### src/rtl/bram_arbiter_if.sv
// Bus bundle between the frame-buffer arbiter, its two requesters and the BRAM.
// slave: the arbiter's view. master: the requester/BRAM side (testbench).
// Flow control is grant/ready per cycle; read returns flagged by rvalid.
interface bram_arbiter_if #(
  parameter int RAM_WIDTH     = 32,
  parameter int RAM_ADDR_BITS = 15
);
  // video pixel-fetch path (read-only)
  logic                     vid_req;
  logic [RAM_ADDR_BITS-1:0] vid_addr;
  logic                     vid_grant;
  logic                     vid_rvalid;
  logic [RAM_WIDTH-1:0]     vid_rdata;
  // host read/write port
  logic                     host_valid;
  logic                     host_we;
  logic [RAM_ADDR_BITS-1:0] host_addr;
  logic [RAM_WIDTH-1:0]     host_wdata;
  logic                     host_ready;
  logic                     host_rvalid;
  logic [RAM_WIDTH-1:0]     host_rdata;
  // BRAM command/return
  logic                     ram_enable;
  logic                     write_enable;
  logic [RAM_ADDR_BITS-1:0] ram_address;
  logic [RAM_WIDTH-1:0]     ram_wdata;
  logic [RAM_WIDTH-1:0]     ram_rdata;

  modport slave (
    input  vid_req, vid_addr,
    output vid_grant, vid_rvalid, vid_rdata,
    input  host_valid, host_we, host_addr, host_wdata,
    output host_ready, host_rvalid, host_rdata,
    output ram_enable, write_enable, ram_address, ram_wdata,
    input  ram_rdata
  );

  modport master (
    output vid_req, vid_addr,
    input  vid_grant, vid_rvalid, vid_rdata,
    output host_valid, host_we, host_addr, host_wdata,
    input  host_ready, host_rvalid, host_rdata,
    input  ram_enable, write_enable, ram_address, ram_wdata,
    output ram_rdata
  );
endinterface

### src/rtl/bram_arbiter.sv
// Shares a single-port BRAM between video fetch (priority) and a host port.
// Latency: command issues combinationally; read data returns 1 cycle later.
// Backpressure: video loses a denied cycle; host holds until host_ready, forced in after STARVE_LIMIT losses.
module bram_arbiter #(
  parameter int RAM_WIDTH     = 32,
  parameter int RAM_ADDR_BITS = 15,
  parameter int STARVE_LIMIT  = 8
) (
  input  logic           clock,
  input  logic           reset_n,
  bram_arbiter_if.slave  bus
);

  localparam logic [7:0] LIMIT = 8'(STARVE_LIMIT);

  typedef enum logic [1:0] {
    SRC_NONE = 2'd0,
    SRC_VID  = 2'd1,
    SRC_HOST = 2'd2
  } src_t;

  src_t       rd_src;
  logic [7:0] starve_cnt;
  logic       force_host;
  logic       vid_grant;
  logic       host_ready;
  logic       host_grant;

  // Host steals the slot only once video has won STARVE_LIMIT times in a row.
  assign force_host = bus.host_valid && bus.vid_req && (starve_cnt == LIMIT);
  assign vid_grant  = bus.vid_req && !force_host;
  assign host_ready = !bus.vid_req || force_host;
  assign host_grant = bus.host_valid && host_ready;

  assign bus.vid_grant    = vid_grant;
  assign bus.host_ready   = host_ready;
  assign bus.ram_enable   = vid_grant || host_grant;
  assign bus.write_enable = host_grant && bus.host_we;

  // Command mux: the grants are mutually exclusive; idle drives zeros.
  always_comb begin
    bus.ram_address = '0;
    bus.ram_wdata   = '0;
    if (vid_grant) begin
      bus.ram_address = bus.vid_addr;
    end else if (host_grant) begin
      bus.ram_address = bus.host_addr;
      bus.ram_wdata   = bus.host_wdata;
    end
  end

  // Count consecutive host-blocked video grants; any host win or host withdrawal restarts it.
  always_ff @(posedge clock or negedge reset_n) begin
    if (!reset_n) begin
      starve_cnt <= 8'd0;
    end else if (!bus.host_valid || host_grant) begin
      starve_cnt <= 8'd0;
    end else if (vid_grant && (starve_cnt != LIMIT)) begin
      starve_cnt <= starve_cnt + 8'd1;
    end
  end

  // Tag each issued read so the BRAM's registered output goes back to its issuer.
  always_ff @(posedge clock or negedge reset_n) begin
    if (!reset_n) begin
      rd_src <= SRC_NONE;
    end else if (vid_grant) begin
      rd_src <= SRC_VID;
    end else if (host_grant && !bus.host_we) begin
      rd_src <= SRC_HOST;
    end else begin
      rd_src <= SRC_NONE;
    end
  end

  assign bus.vid_rvalid  = (rd_src == SRC_VID);
  assign bus.host_rvalid = (rd_src == SRC_HOST);
  // Both sides see the raw BRAM output; rvalid qualifies it.
  assign bus.vid_rdata   = bus.ram_rdata;
  assign bus.host_rdata  = bus.ram_rdata;

endmodule

### src/flat_wrapper.sv
// flat-port wrapper written by rule: the top's interface ports become plain ports
module bram_arbiter_flat 
#(
  parameter int RAM_WIDTH     = 32,
  parameter int RAM_ADDR_BITS = 15,
  parameter int STARVE_LIMIT  = 8
)
  (clock, reset_n, bus_vid_req, bus_vid_addr, bus_vid_grant, bus_vid_rvalid, bus_vid_rdata, bus_host_valid, bus_host_we, bus_host_addr, bus_host_wdata, bus_host_ready, bus_host_rvalid, bus_host_rdata, bus_ram_enable, bus_write_enable, bus_ram_address, bus_ram_wdata, bus_ram_rdata);
  bram_arbiter_if #(.RAM_WIDTH(RAM_WIDTH), .RAM_ADDR_BITS(RAM_ADDR_BITS)) bus_i ();
  input  logic clock;
  input  logic reset_n;
  input wire logic [$bits(bus_i.vid_req)-1:0] bus_vid_req;
  input wire logic [$bits(bus_i.vid_addr)-1:0] bus_vid_addr;
  output wire logic [$bits(bus_i.vid_grant)-1:0] bus_vid_grant;
  output wire logic [$bits(bus_i.vid_rvalid)-1:0] bus_vid_rvalid;
  output wire logic [$bits(bus_i.vid_rdata)-1:0] bus_vid_rdata;
  input wire logic [$bits(bus_i.host_valid)-1:0] bus_host_valid;
  input wire logic [$bits(bus_i.host_we)-1:0] bus_host_we;
  input wire logic [$bits(bus_i.host_addr)-1:0] bus_host_addr;
  input wire logic [$bits(bus_i.host_wdata)-1:0] bus_host_wdata;
  output wire logic [$bits(bus_i.host_ready)-1:0] bus_host_ready;
  output wire logic [$bits(bus_i.host_rvalid)-1:0] bus_host_rvalid;
  output wire logic [$bits(bus_i.host_rdata)-1:0] bus_host_rdata;
  output wire logic [$bits(bus_i.ram_enable)-1:0] bus_ram_enable;
  output wire logic [$bits(bus_i.write_enable)-1:0] bus_write_enable;
  output wire logic [$bits(bus_i.ram_address)-1:0] bus_ram_address;
  output wire logic [$bits(bus_i.ram_wdata)-1:0] bus_ram_wdata;
  input wire logic [$bits(bus_i.ram_rdata)-1:0] bus_ram_rdata;
  assign bus_i.vid_req = bus_vid_req;
  assign bus_i.vid_addr = bus_vid_addr;
  assign bus_vid_grant = bus_i.vid_grant;
  assign bus_vid_rvalid = bus_i.vid_rvalid;
  assign bus_vid_rdata = bus_i.vid_rdata;
  assign bus_i.host_valid = bus_host_valid;
  assign bus_i.host_we = bus_host_we;
  assign bus_i.host_addr = bus_host_addr;
  assign bus_i.host_wdata = bus_host_wdata;
  assign bus_host_ready = bus_i.host_ready;
  assign bus_host_rvalid = bus_i.host_rvalid;
  assign bus_host_rdata = bus_i.host_rdata;
  assign bus_ram_enable = bus_i.ram_enable;
  assign bus_write_enable = bus_i.write_enable;
  assign bus_ram_address = bus_i.ram_address;
  assign bus_ram_wdata = bus_i.ram_wdata;
  assign bus_i.ram_rdata = bus_ram_rdata;
  bram_arbiter #(.RAM_WIDTH(RAM_WIDTH), .RAM_ADDR_BITS(RAM_ADDR_BITS), .STARVE_LIMIT(STARVE_LIMIT)) u_core (.clock(clock), .reset_n(reset_n), .bus(bus_i));
endmodule
### config.mk
export PLATFORM = asap7
export DESIGN_NAME = bram_arbiter_flat
export DESIGN_NICKNAME = d
export VERILOG_FILES = /design/src/rtl/bram_arbiter_if.sv /design/src/rtl/bram_arbiter.sv /design/src/flat_wrapper.sv
export SDC_FILE = /design/constraint.sdc
export NUM_CORES = 1
export LEC_CHECK = 0
export ABC_CLOCK_PERIOD_IN_PS = 280
export BUFFER_PORTS_ARGS = -buffer_cell BUFx2_ASAP7_75t_R
export CAP_MARGIN = 20
export CORE_MARGIN = 1
export CORE_UTILIZATION = 29
export CORNER = TC
export DETAILED_ROUTE_END_ITERATION = 12
export PLACE_DENSITY = 0.87
export SLEW_MARGIN = 20
export SYNTH_ARGS = -nofsm -noshare
export SYNTH_HDL_FRONTEND = slang
export SYNTH_SLANG_ARGS = --single-unit
### constraint.sdc
# times in ps, capacitances in fF
create_clock -name clock -period 280 [get_ports clock]
set_input_delay 42 -clock clock [delete_from_list [all_inputs] [get_ports clock]]
set_output_delay 42 -clock clock [all_outputs]
set_load 3 [all_outputs]
==> results.yml, run 1 <==
yosys:
  synth-seq-cells: 10
  synth-seq-area-share_pct: 21.0
  ys_types: 22
  avgSynthCellArea_um2: 0.109
  syn_area_um2: 18.0
  yosysWarningCount: 1
  ys.flop_type: "DFFASRHQNx1"
  async_reset_ff_share_pct: 100
  synth_cells: 166
cts:
  clk_latency_ps: 40
  cts_root_buf: "BUFx2"
  clock-sinks: 10
  cts_buffers: 3
  cts_tree: "built"
  clkTransAtPathRegs_ps: 21
  clockBufferDepth: 2
  h-tree-depth: 1
pwr:
  seqPwrFrac_pct: 19.1
  p_comb_share_pct: 53.1
  switching_share_pct: 34.7
  p_int_mw: 0.0890
  power_switching_mw: 0.0472
  clockPowerShare_pct: 27.8
  power_density_nw_per_um2: 5150
  ir_drop_uv: 1750
  power_leakage_nw: 26.9
route:
  drc: 0
  postRouteAntennaNets: 0
  wl_per_cell_um: 1.80
  drtIter0Drc: 33
  viasPerCell: 5.93
  wl_um: 530
  vias: 1748
  dr.pass1.iters: 2
sta:
  hold_viol_final: 0
  finalCritPeriodShare_pct: 119
  post-route-min-period_ps: 333
  setup_viol: 50
  clock.fmax_ghz: 3.00
  timing.final.max_slew_violations: 0
  max_slew.worst_pin.slew_ps: 91.2
  slew_headroom_pct: 71.5
  setup_slack_ps: -53.3
  fin_skew_ps: 2.76
  rsz0062_at_grt: "true"
setup_path:
  r2r_start: "u_core.starve_cnt[1]$_DFF_PN0_"
  cp.required_ps: 238
  r2r_slack_ps: 18
  worst_r2r_path_depth: 5
  worstSetupEndpointType: "primary output"
  cp.arrival_ps: 291
  cp-start-kind: "flop"
  worstPathMaxFanout: 29
  r2r_end: "u_core.starve_cnt[7]$_DFF_PN0_"
  path_class: "reg2out"
final_layout:
  fin_area_um2: 26.5
  final_common_cell: "BUFx2"
  area_growth_pct: 46.8
  finalNetCount: 339
  most-common-layout-cells: "BUFx2 (92), BUFx3 (31), AND2x4 (20)"
  drive_gt1_share_pct: 74.5
  post-route-util_pct: 44.7
  diodes: 0
  fill_cells: 300
floorplan:
  die_h_um: 9.89
  rows: 28
  die_area_um2: 97.7
  dieWidth_um: 9.89
  pin_count: 216
  start_util_pct: 30.5
  core_um2: 59.2
place:
  place_area_um2: 24.0
  io_buffers: 119
  dp_hpwl_um: 438
  place_ws_ps: -6.20
  gp_congestion: 0.596
grt:
  grt_max_degree: 30
  grt_use_total_pct: 6.13
  grt_first_pass_wirelength_um: 796
  overflow: 0
  grt_pass1_vias: 1721
flow_run:
  maxCapViolCount: 0
hold_path:
  hold_path.class: "in2async"
run_status:
  status: "finished, violations left"
  failed_checks: "setup timing"
layer usage:
metal | up-vias | GRT usage [%] | wire length [um]
M1 | 626 | - | -
M3 | 191 | 10.5 | 222
M5 | 36 | 4.69 | 63
M4 | 111 | 3.89 | 79
M2 | 784 | 10.7 | 155
M6 | 0 | 1.27 | 8
M7 | - | 0 | 0
worst max path at each step:
stage | startpoint | endpoint
after floorplan | u_core.starve_cnt[0]$_DFF_PN0_ | bus_ram_wdata[21]
after global placement | u_core.starve_cnt[3]$_DFF_PN0_ | bus_ram_address[4]
after detailed placement | u_core.starve_cnt[3]$_DFF_PN0_ | bus_ram_address[9]
after CTS | u_core.starve_cnt[7]$_DFF_PN0_ | bus_ram_wdata[12]
after global routing | u_core.starve_cnt[7]$_DFF_PN0_ | bus_ram_wdata[14]
final | u_core.starve_cnt[7]$_DFF_PN0_ | bus_ram_address[14]
layout make-up:
class,count,area (um^2),share of cell area [%]
multi-input cells,78,8.94,33.8
flip-flops and latches,10,3.79,14.3
well taps,56,1.63,6.17
repair buffers,132,11.1,41.8
inverters,5,0.219,0.826
tie cells,10,0.437,1.65
clock buffers,4,0.394,1.49
cell families after synthesis:
kind of cell	Yosys count	synth area share [%]
compound gates	18	11.4
xor+xnor	2	1.78
buf+inv	77	32.4
flops	10	21.0
other cells	1	0.243
simple gates	58	33.1
per-stage QoR:
| stage | TNS [ps] | hold slack, ps | std cells | power, mW |
|---|---|---|---|---|
| 5_1_grt | -2736 | 11.7 | 295 | 0.142 |
| 3_3_place_gp | -0.658 | 45.1 | 287 | 0.0903 |
| 6_report | -2257 | 11.8 | 295 | 0.136 |
| 3_5_place_dp | -78.4 | 45.4 | 287 | 0.0909 |
| 2_1_floorplan | -46.2 | 20.8 | 175 | 0.0899 |
| 4_1_cts | -2103 | 12.3 | 295 | 0.134 |
worst max-delay path, stage by stage, from the launching register on:
cell         delay [ps]
DFFASRHQNx1          63
AND4x1               35
AND5x2               36
OA21x2               31
BUFx12f              24
AO32x1               30
BUFx3                22
Yosys cell counts (3+ instances only):
| cell type | n | area [um^2] |
|---|---|---|
| NAND2x1 | 5 | 0.437 |
| AND4x1 | 6 | 0.612 |
| DFFASRHQNx1 | 10 | 3.79 |
| AO32x1 | 15 | 1.75 |
| AND2x2 | 25 | 2.19 |
| AND3x1 | 3 | 0.262 |
| BUFx2 | 66 | 4.81 |
| BUFx3 | 3 | 0.262 |
| INVx1 | 5 | 0.219 |
| OR2x2 | 3 | 0.262 |
| AND2x4 | 10 | 1.46 |
power groups by stage:
stage,Combinational (mW),Sequential [mW],Clock (mW)
after floorplan,0.0627,0.0272,0
after global placement,0.0635,0.0268,0
after detailed placement,0.0641,0.0268,0
after CTS,0.0691,0.0261,0.0386
after global routing,0.0750,0.0261,0.0406
final,0.0723,0.0261,0.0379
state kept, by name, indices dropped and copies added (netlist names):
name and count:
u_core.rd_src 2, u_core.starve_cnt 8
timing repair:
| item | CTS | global route |
|---|---|---|
| setup endpoints to repair | 50 | 50 |
| setup buffers | 3 | 0 |
| resized for setup | 35 | 24 |
| hold endpoints to repair | 10 | 0 |
| hold buffers | 1 | 0 |
| pin swaps | 1 | 6 |
| cloned | 0 | 0 |
Power figures use the tool's default switching activity.
==> run 2, diff against run 1 <==
--- a/config.mk
+++ b/config.mk
@@ -5,14 +5,15 @@
 export SDC_FILE = /design/constraint.sdc
 export NUM_CORES = 1
 export LEC_CHECK = 0
-export ABC_CLOCK_PERIOD_IN_PS = 280
+export ABC_CLOCK_PERIOD_IN_PS = 425
 export BUFFER_PORTS_ARGS = -buffer_cell BUFx2_ASAP7_75t_R
 export CAP_MARGIN = 20
 export CORE_MARGIN = 1
-export CORE_UTILIZATION = 29
+export CORE_UTILIZATION = 34
 export CORNER = TC
 export DETAILED_ROUTE_END_ITERATION = 12
-export PLACE_DENSITY = 0.87
+export MAX_ROUTING_LAYER = M5
+export PLACE_DENSITY = 0.94
 export SLEW_MARGIN = 20
 export SYNTH_ARGS = -nofsm -noshare
 export SYNTH_HDL_FRONTEND = slang
==> constraint.sdc (replaced) <==
# times in ps, capacitances in fF
create_clock -name clock -period 425 [get_ports clock]
set_input_delay 63.75 -clock clock [delete_from_list [all_inputs] [get_ports clock]]
set_output_delay 63.75 -clock clock [all_outputs]
set_load 3 [all_outputs]
==> run 2 against run 1 <==
The run now ends clean; combinational power decreased by 44%; setup slack improved by 71 ps; clock power decreased by 36%; count of clock-buffer cells in the layout unchanged; first-iteration DRC count increased by 67%; final area decreased by 11%; sequential power decreased by 33%; non-clock buffer count decreased by 12; global-route usage increased by 3.4 points; critical path depth unchanged; clock skew increased by 0.56 ps.
==> results.yml, run 2 (synthesis gave the netlist of run 1 again) <==
sta:
  tns_ps: 0
  clock.fmax_ghz: 2.45
  finalCritPeriodShare_pct: 95.9
  fin_skew_ps: 3.32
  max_slew.worst_pin.slew_ps: 92.2
  slew_headroom_pct: 71.2
  hold_viol_final: 0
  post-route-min-period_ps: 408
  rsz0062_at_grt: "false"
  setup_viol: 0
  timing.final.max_slew_violations: 0
floorplan:
  core_um2: 50.8
  die_area_um2: 86.2
  rows: 26
  pin_count: 216
  die_h_um: 9.28
  start_util_pct: 35.5
  dieWidth_um: 9.28
setup_path:
  worstSetupEndpointType: "primary output"
  worst_r2r_path_depth: 5
  worstPathMaxFanout: 49
  r2r_end: "u_core.rd_src[1]$_DFF_PN0_"
  cp.required_ps: 361
  max_stage_delay_ps: 78
  cp-start-kind: "flop"
  r2r_slack_ps: 153
  path_class: "reg2out"
  slowest_stage: "DFFASRHQNx1"
  r2r_start: "u_core.starve_cnt[0]$_DFF_PN0_"
  cp.arrival_ps: 344
  crit_chain: "AND4x1, AND5x2, OA21x2, BUFx6f, AO32x1, BUFx2"
route:
  viasPerCell: 6.05
  wl_um: 527
  drtIter0Drc: 55
  wl_per_cell_um: 1.89
  vias: 1688
  postRouteAntennaNets: 0
  dr.pass1.iters: 4
  drc: 0
cts:
  clk_latency_ps: 40
  clkTransAtPathRegs_ps: 20
  cts_hold_buf: 0
  post_cts_resized: 0
  h-tree-depth: 1
  clockBufferDepth: 2
  cts_root_buf: "BUFx2"
  clock-sinks: 10
  cts_buffers: 3
  cts_tree: "built"
  postCtsSetupBuffers: 0
place:
  io_buffers: 119
  dp_hpwl_um: 461
  gp_congestion: 0.698
flow_run:
  maxCapViolCount: 0
pwr:
  seqPwrFrac_pct: 21.2
  power_leakage_nw: 20.5
  p_total_mw: 0.0827
  power_density_nw_per_um2: 3510
  p_int_mw: 0.0535
  ir_drop_uv: 1050
  switching_share_pct: 35.3
  power_switching_mw: 0.0292
  p_comb_share_pct: 49.3
  clockPowerShare_pct: 29.5
grt:
  overflow: 0
  grt_max_degree: 50
  grt_use_total_pct: 9.52
  grt_first_pass_wirelength_um: 809
  grt_pass1_vias: 1743
final_layout:
  multiInputGateArea_um2: 8.35
  largest_reg_flops: 8
  finalNetCount: 327
  fill_cells: 259
  seqCellArea_um2: 3.79
  most-common-layout-cells: "BUFx2 (122), AND2x2 (25), AO32x1 (15)"
  drive_gt1_share_pct: 73.1
  final_common_cell: "BUFx2"
  area_growth_pct: 30.5
  diodes: 0
  regMostFlops: "u_core.starve_cnt"
  reg_top3: "u_core.starve_cnt x8, u_core.rd_src x2"
run_status:
  status: "complete, no violations"
hold_path:
  hold_path.class: "in2async"
-- run 2: final cells by class --
type | count | share of cell area, %
clock buffer | 4 | 1.67
tie | 10 | 1.86
tap | 52 | 6.44
sequential | 10 | 16.1
multi-input combinational | 78 | 35.5
inverter | 5 | 0.929
timing repair buffer | 120 | 37.5
-- run 2: layer usage --
| layer | routed length (um) | GRT usage (%) | vias to the layer above |
|---|---|---|---|
| M1 | - | - | 602 |
| M2 | 160 | 13.4 | 723 |
| M3 | 176 | 10.1 | 197 |
| M4 | 100 | 6.00 | 166 |
| M5 | 90 | 7.89 | 0 |
| M6 | 0 | - | 0 |
| M7 | 0 | - | - |
-- run 2: worst max path at each step --
stage	startpoint	to	slack, ps	cells past startpoint
6_report	u_core.starve_cnt[0]$_DFF_PN0_	bus_ram_address[12]	17	6
5_1_grt	u_core.starve_cnt[0]$_DFF_PN0_	bus_ram_address[12]	7	6
4_1_cts	u_core.starve_cnt[0]$_DFF_PN0_	bus_ram_address[1]	25	6
3_5_place_dp	u_core.starve_cnt[0]$_DFF_PN0_	bus_ram_address[1]	71	6
3_3_place_gp	u_core.starve_cnt[0]$_DFF_PN0_	bus_ram_address[14]	78	6
2_1_floorplan	u_core.starve_cnt[0]$_DFF_PN0_	bus_ram_wdata[21]	111	6
-- run 2: critical path, delay by kind of cell, from the launching register on --
family / cells / cell delay, ps
buffers and inverters: 2 / 57
AND/OR/NAND/NOR: 2 / 87
flip-flops: 1 / 78
AO/OA/AOI/OAI: 2 / 67
-- run 2: metrics by stage --
stage	worst slack, ps	instances	util, %	hold WS, ps	area, um^2
global route	6.53	279	46.3	17.7	23.5
floorplan	111	175	-	42.6	18.4
global placement	78.4	275	45.6	66.6	23.1
detailed placement	70.7	275	45.6	67.0	23.1
finish	17.5	279	46.3	18.7	23.5
CTS	25.2	279	46.3	18.7	23.5
-- run 2: power groups by stage --
| stage | Clock [mW] | Sequential [mW] | Combinational (mW) |
|---|---|---|---|
| 3_5_place_dp | 0 | 0.0180 | 0.0409 |
| 6_report | 0.0244 | 0.0175 | 0.0408 |
| 2_1_floorplan | 0 | 0.0179 | 0.0413 |
| 5_1_grt | 0.0260 | 0.0175 | 0.0425 |
| 3_3_place_gp | 0 | 0.0179 | 0.0405 |
| 4_1_cts | 0.0249 | 0.0175 | 0.0410 |
==> run 3, diff against run 2 <==
--- a/config.mk
+++ b/config.mk
@@ -5,15 +5,16 @@
 export SDC_FILE = /design/constraint.sdc
 export NUM_CORES = 1
 export LEC_CHECK = 0
+export ABC_AREA = 1
 export ABC_CLOCK_PERIOD_IN_PS = 425
 export BUFFER_PORTS_ARGS = -buffer_cell BUFx2_ASAP7_75t_R
 export CAP_MARGIN = 20
 export CORE_MARGIN = 1
-export CORE_UTILIZATION = 34
+export CORE_UTILIZATION = 37
 export CORNER = TC
 export DETAILED_ROUTE_END_ITERATION = 12
 export MAX_ROUTING_LAYER = M5
-export PLACE_DENSITY = 0.94
+export PLACE_DENSITY = 0.95
 export SLEW_MARGIN = 20
 export SYNTH_ARGS = -nofsm -noshare
 export SYNTH_HDL_FRONTEND = slang
==> run 3 against run 2 <==
Setup slack gained 22 ps; clock power is 38% lower; sequential power about the same; die area grew 5.9%; non-clock buffer count increased by 4; hold slack better by 3.8 ps; synthesized cell count is 30% higher; sequential share of layout area fell by 2.1 points; count of clock-buffer cells in the layout fell by 1; first-iteration DRC count fell by 44%; critical path type unchanged.
==> results.yml, run 3 <==
sta:
  timing.final.max_slew_violations: 0
  rsz0062_at_grt: "false"
  hold_viol_final: 0
  max_slew.worst_pin.slew_ps: 97.8
  finalCritPeriodShare_pct: 90.8
  setup_slack_ps: 39.0
  fin_skew_ps: 2.10
  tns_ps: 0
  setup_viol: 0
  clock.fmax_ghz: 2.59
  holdWs_ps: 22.5
  slew_headroom_pct: 69.4
  post-route-min-period_ps: 386
place:
  dp_cells: 325
  dp_hpwl_um: 443
  io_buffers: 119
  place_ws_ps: 38.9
  place_area_um2: 26.4
  gp_congestion: 0.650
yosys:
  syn_area_um2: 21.1
  yosys.area.top_type: "BUFx2"
  synth_commonest_cells: "BUFx2 (70), AND3x1 (35), INVx1 (25), NAND2x1 (21), OAI21x1 (18)"
  synth-seq-cells: 10
  avgSynthCellArea_um2: 0.0981
  yosysTopAreaCellShare_pct: 24.2
  ys_types: 17
  synth-seq-area-share_pct: 18.0
  async_reset_ff_share_pct: 100
  synth_most_common_cell: "BUFx2"
  netlist_top_cells_area: "BUFx2 (24%), DFFASRHQNx1 (18%), AND3x1 (15%)"
  ys.flop_type: "DFFASRHQNx1"
  synth_cells: 215
  yosysWarningCount: 1
pwr:
  clockPowerShare_pct: 19.1
  ir_drop_uv: 770
  seqPwrFrac_pct: 22.2
  switching_share_pct: 42.2
  power_leakage_nw: 21.0
  p_int_mw: 0.0456
  power_density_nw_per_um2: 2920
  power_switching_mw: 0.0334
  p_total_mw: 0.0790
  p_comb_share_pct: 58.7
grt:
  grt_max_degree: 40
  grt_first_pass_wirelength_um: 791
  grt_use_total_pct: 8.80
  overflow: 0
  grt_pass1_vias: 1816
hold_path:
  hold_path.class: "in2async"
cts:
  clockBufferDepth: 2
  h-tree-depth: 1
  cts_root_buf: "BUFx2"
  post_cts_resized: 0
  cts_tree: "built"
  clkTransAtPathRegs_ps: 16
  cts_buffers: 3
  clock-sinks: 10
  clk_latency_ps: 38
final_layout:
  post-route-util_pct: 49.4
  finalNetCount: 378
  final_cells: 331
  regMostFlops: "u_core.starve_cnt"
  drive_gt1_share_pct: 48.7
  largest_reg_flops: 8
  final_common_cell: "BUFx2"
  diodes: 0
  fill_cells: 282
  area_growth_pct: 28.1
  most-common-layout-cells: "BUFx2 (122), AND3x1 (35), INVx1 (25)"
  fin_area_um2: 27.0
  reg_top3: "u_core.starve_cnt x8, u_core.rd_src x2"
floorplan:
  pin_count: 216
  rows: 27
  start_util_pct: 38.6
  die_area_um2: 91.2
  dieWidth_um: 9.55
  die_h_um: 9.55
  core_um2: 54.7
setup_path:
  max_stage_delay_ps: 77
  path_class: "reg2out"
  cp.arrival_ps: 322
  r2r_slack_ps: 150
  cp.required_ps: 361
  crit_chain: "NAND2x1, INVx1, NAND2x1, OAI21x1, NAND2x2, BUFx6f, OAI21x1, BUFx2"
  cp-start-kind: "flop"
  worstPathMaxFanout: 11
  r2r_start: "u_core.starve_cnt[2]$_DFF_PN0_"
  worst_r2r_path_depth: 6
  r2r_end: "u_core.starve_cnt[7]$_DFF_PN0_"
  worstSetupEndpointType: "primary output"
  slowest_stage: "DFFASRHQNx1"
route:
  viasPerCell: 5.62
  vias: 1860
  drc: 0
  drtIter0Drc: 31
  dr.pass1.iters: 2
  wl_per_cell_um: 1.56
  wl_um: 516
  postRouteAntennaNets: 0
run_status:
  status: "complete, no violations"
flow_run:
  maxCapViolCount: 0
-- run 3: cell types whose count changed in the layout (fill, tap and decap cells not counted), sizes merged, moves of 10 or more --
cell / delta
INV: +20
NAND2: +17
NOR2: +10
AND2: -34
OAI21: +18
AO32: -15
AND3: +32
-- run 3: cell families after synthesis --
family / count (synthesis) / share of synthesized area, %
other: 1 / 0.207
xor gates and xnor gates: 4 / 3.04
AOI/OAI and AO/OA: 21 / 11.6
buffers and inverters: 100 / 31.7
and+or+nand+nor: 79 / 35.5
DFF: 10 / 18.0
-- run 3: timing repair --
action,CTS,global route
setup buffers,2,0
pin swaps,1,1
hold buffers,0,0
endpoints found under the hold margin,0,0
endpoints found under the setup margin,15,2
gates cloned,0,1
-- run 3: worst max path at each step --
stage                                   startpoint                  end  slack [ps]  cells past startpoint
floorplan           u_core.starve_cnt[0]$_DFF_PN0_  bus_ram_address[10]         120                      7
global placement    u_core.starve_cnt[0]$_DFF_PN0_   bus_ram_address[8]          46                      7
detailed placement  u_core.starve_cnt[0]$_DFF_PN0_   bus_ram_address[4]          39                      7
CTS                 u_core.starve_cnt[0]$_DFF_PN0_     bus_ram_wdata[2]          15                      7
global route        u_core.starve_cnt[0]$_DFF_PN0_   bus_ram_address[4]          24                      8
finish              u_core.starve_cnt[0]$_DFF_PN0_   bus_ram_address[4]          39                      8
-- run 3: critical path, delay by kind of cell, from the launching register on --
family                 cells  cell delay, ps
buffers and inverters      3              71
AND/OR/NAND/NOR            3              84
flip-flops                 1              77
AO/OA/AOI/OAI              2              49
-- run 3: layout make-up --
cell class	instances	area [um^2]	share of cell area [%]
clock buffer	3	0.219	0.809
inverter	25	1.09	4.05
sequential	10	3.79	14.0
tie	10	0.437	1.62
timing repair buffer	124	9.23	34.1
tap	54	1.57	5.83
multi-input combinational	105	10.7	39.5
-- run 3: power by group through the flow --
stage,registers [mW],logic [mW],clock network (mW)
2_1_floorplan,0.0179,0.0446,0
3_5_place_dp,0.0179,0.0456,0
6_report,0.0175,0.0464,0.0151
3_3_place_gp,0.0179,0.0450,0
5_1_grt,0.0175,0.0486,0.0161
4_1_cts,0.0175,0.0466,0.0155
-- run 3: metal layers --
metal / routed length (um) / vias to the layer above / part of all wire [%] / track usage, %
M3: 200 / 145 / 39 / 11.8
M1: - / 723 / - / -
M6: 0 / 0 / 0 / -
M4: 89 / 145 / 17 / 4.27
M2: 163 / 847 / 32 / 12.1
M5: 62 / 0 / 12 / 5.52
M7: 0 / - / 0 / -
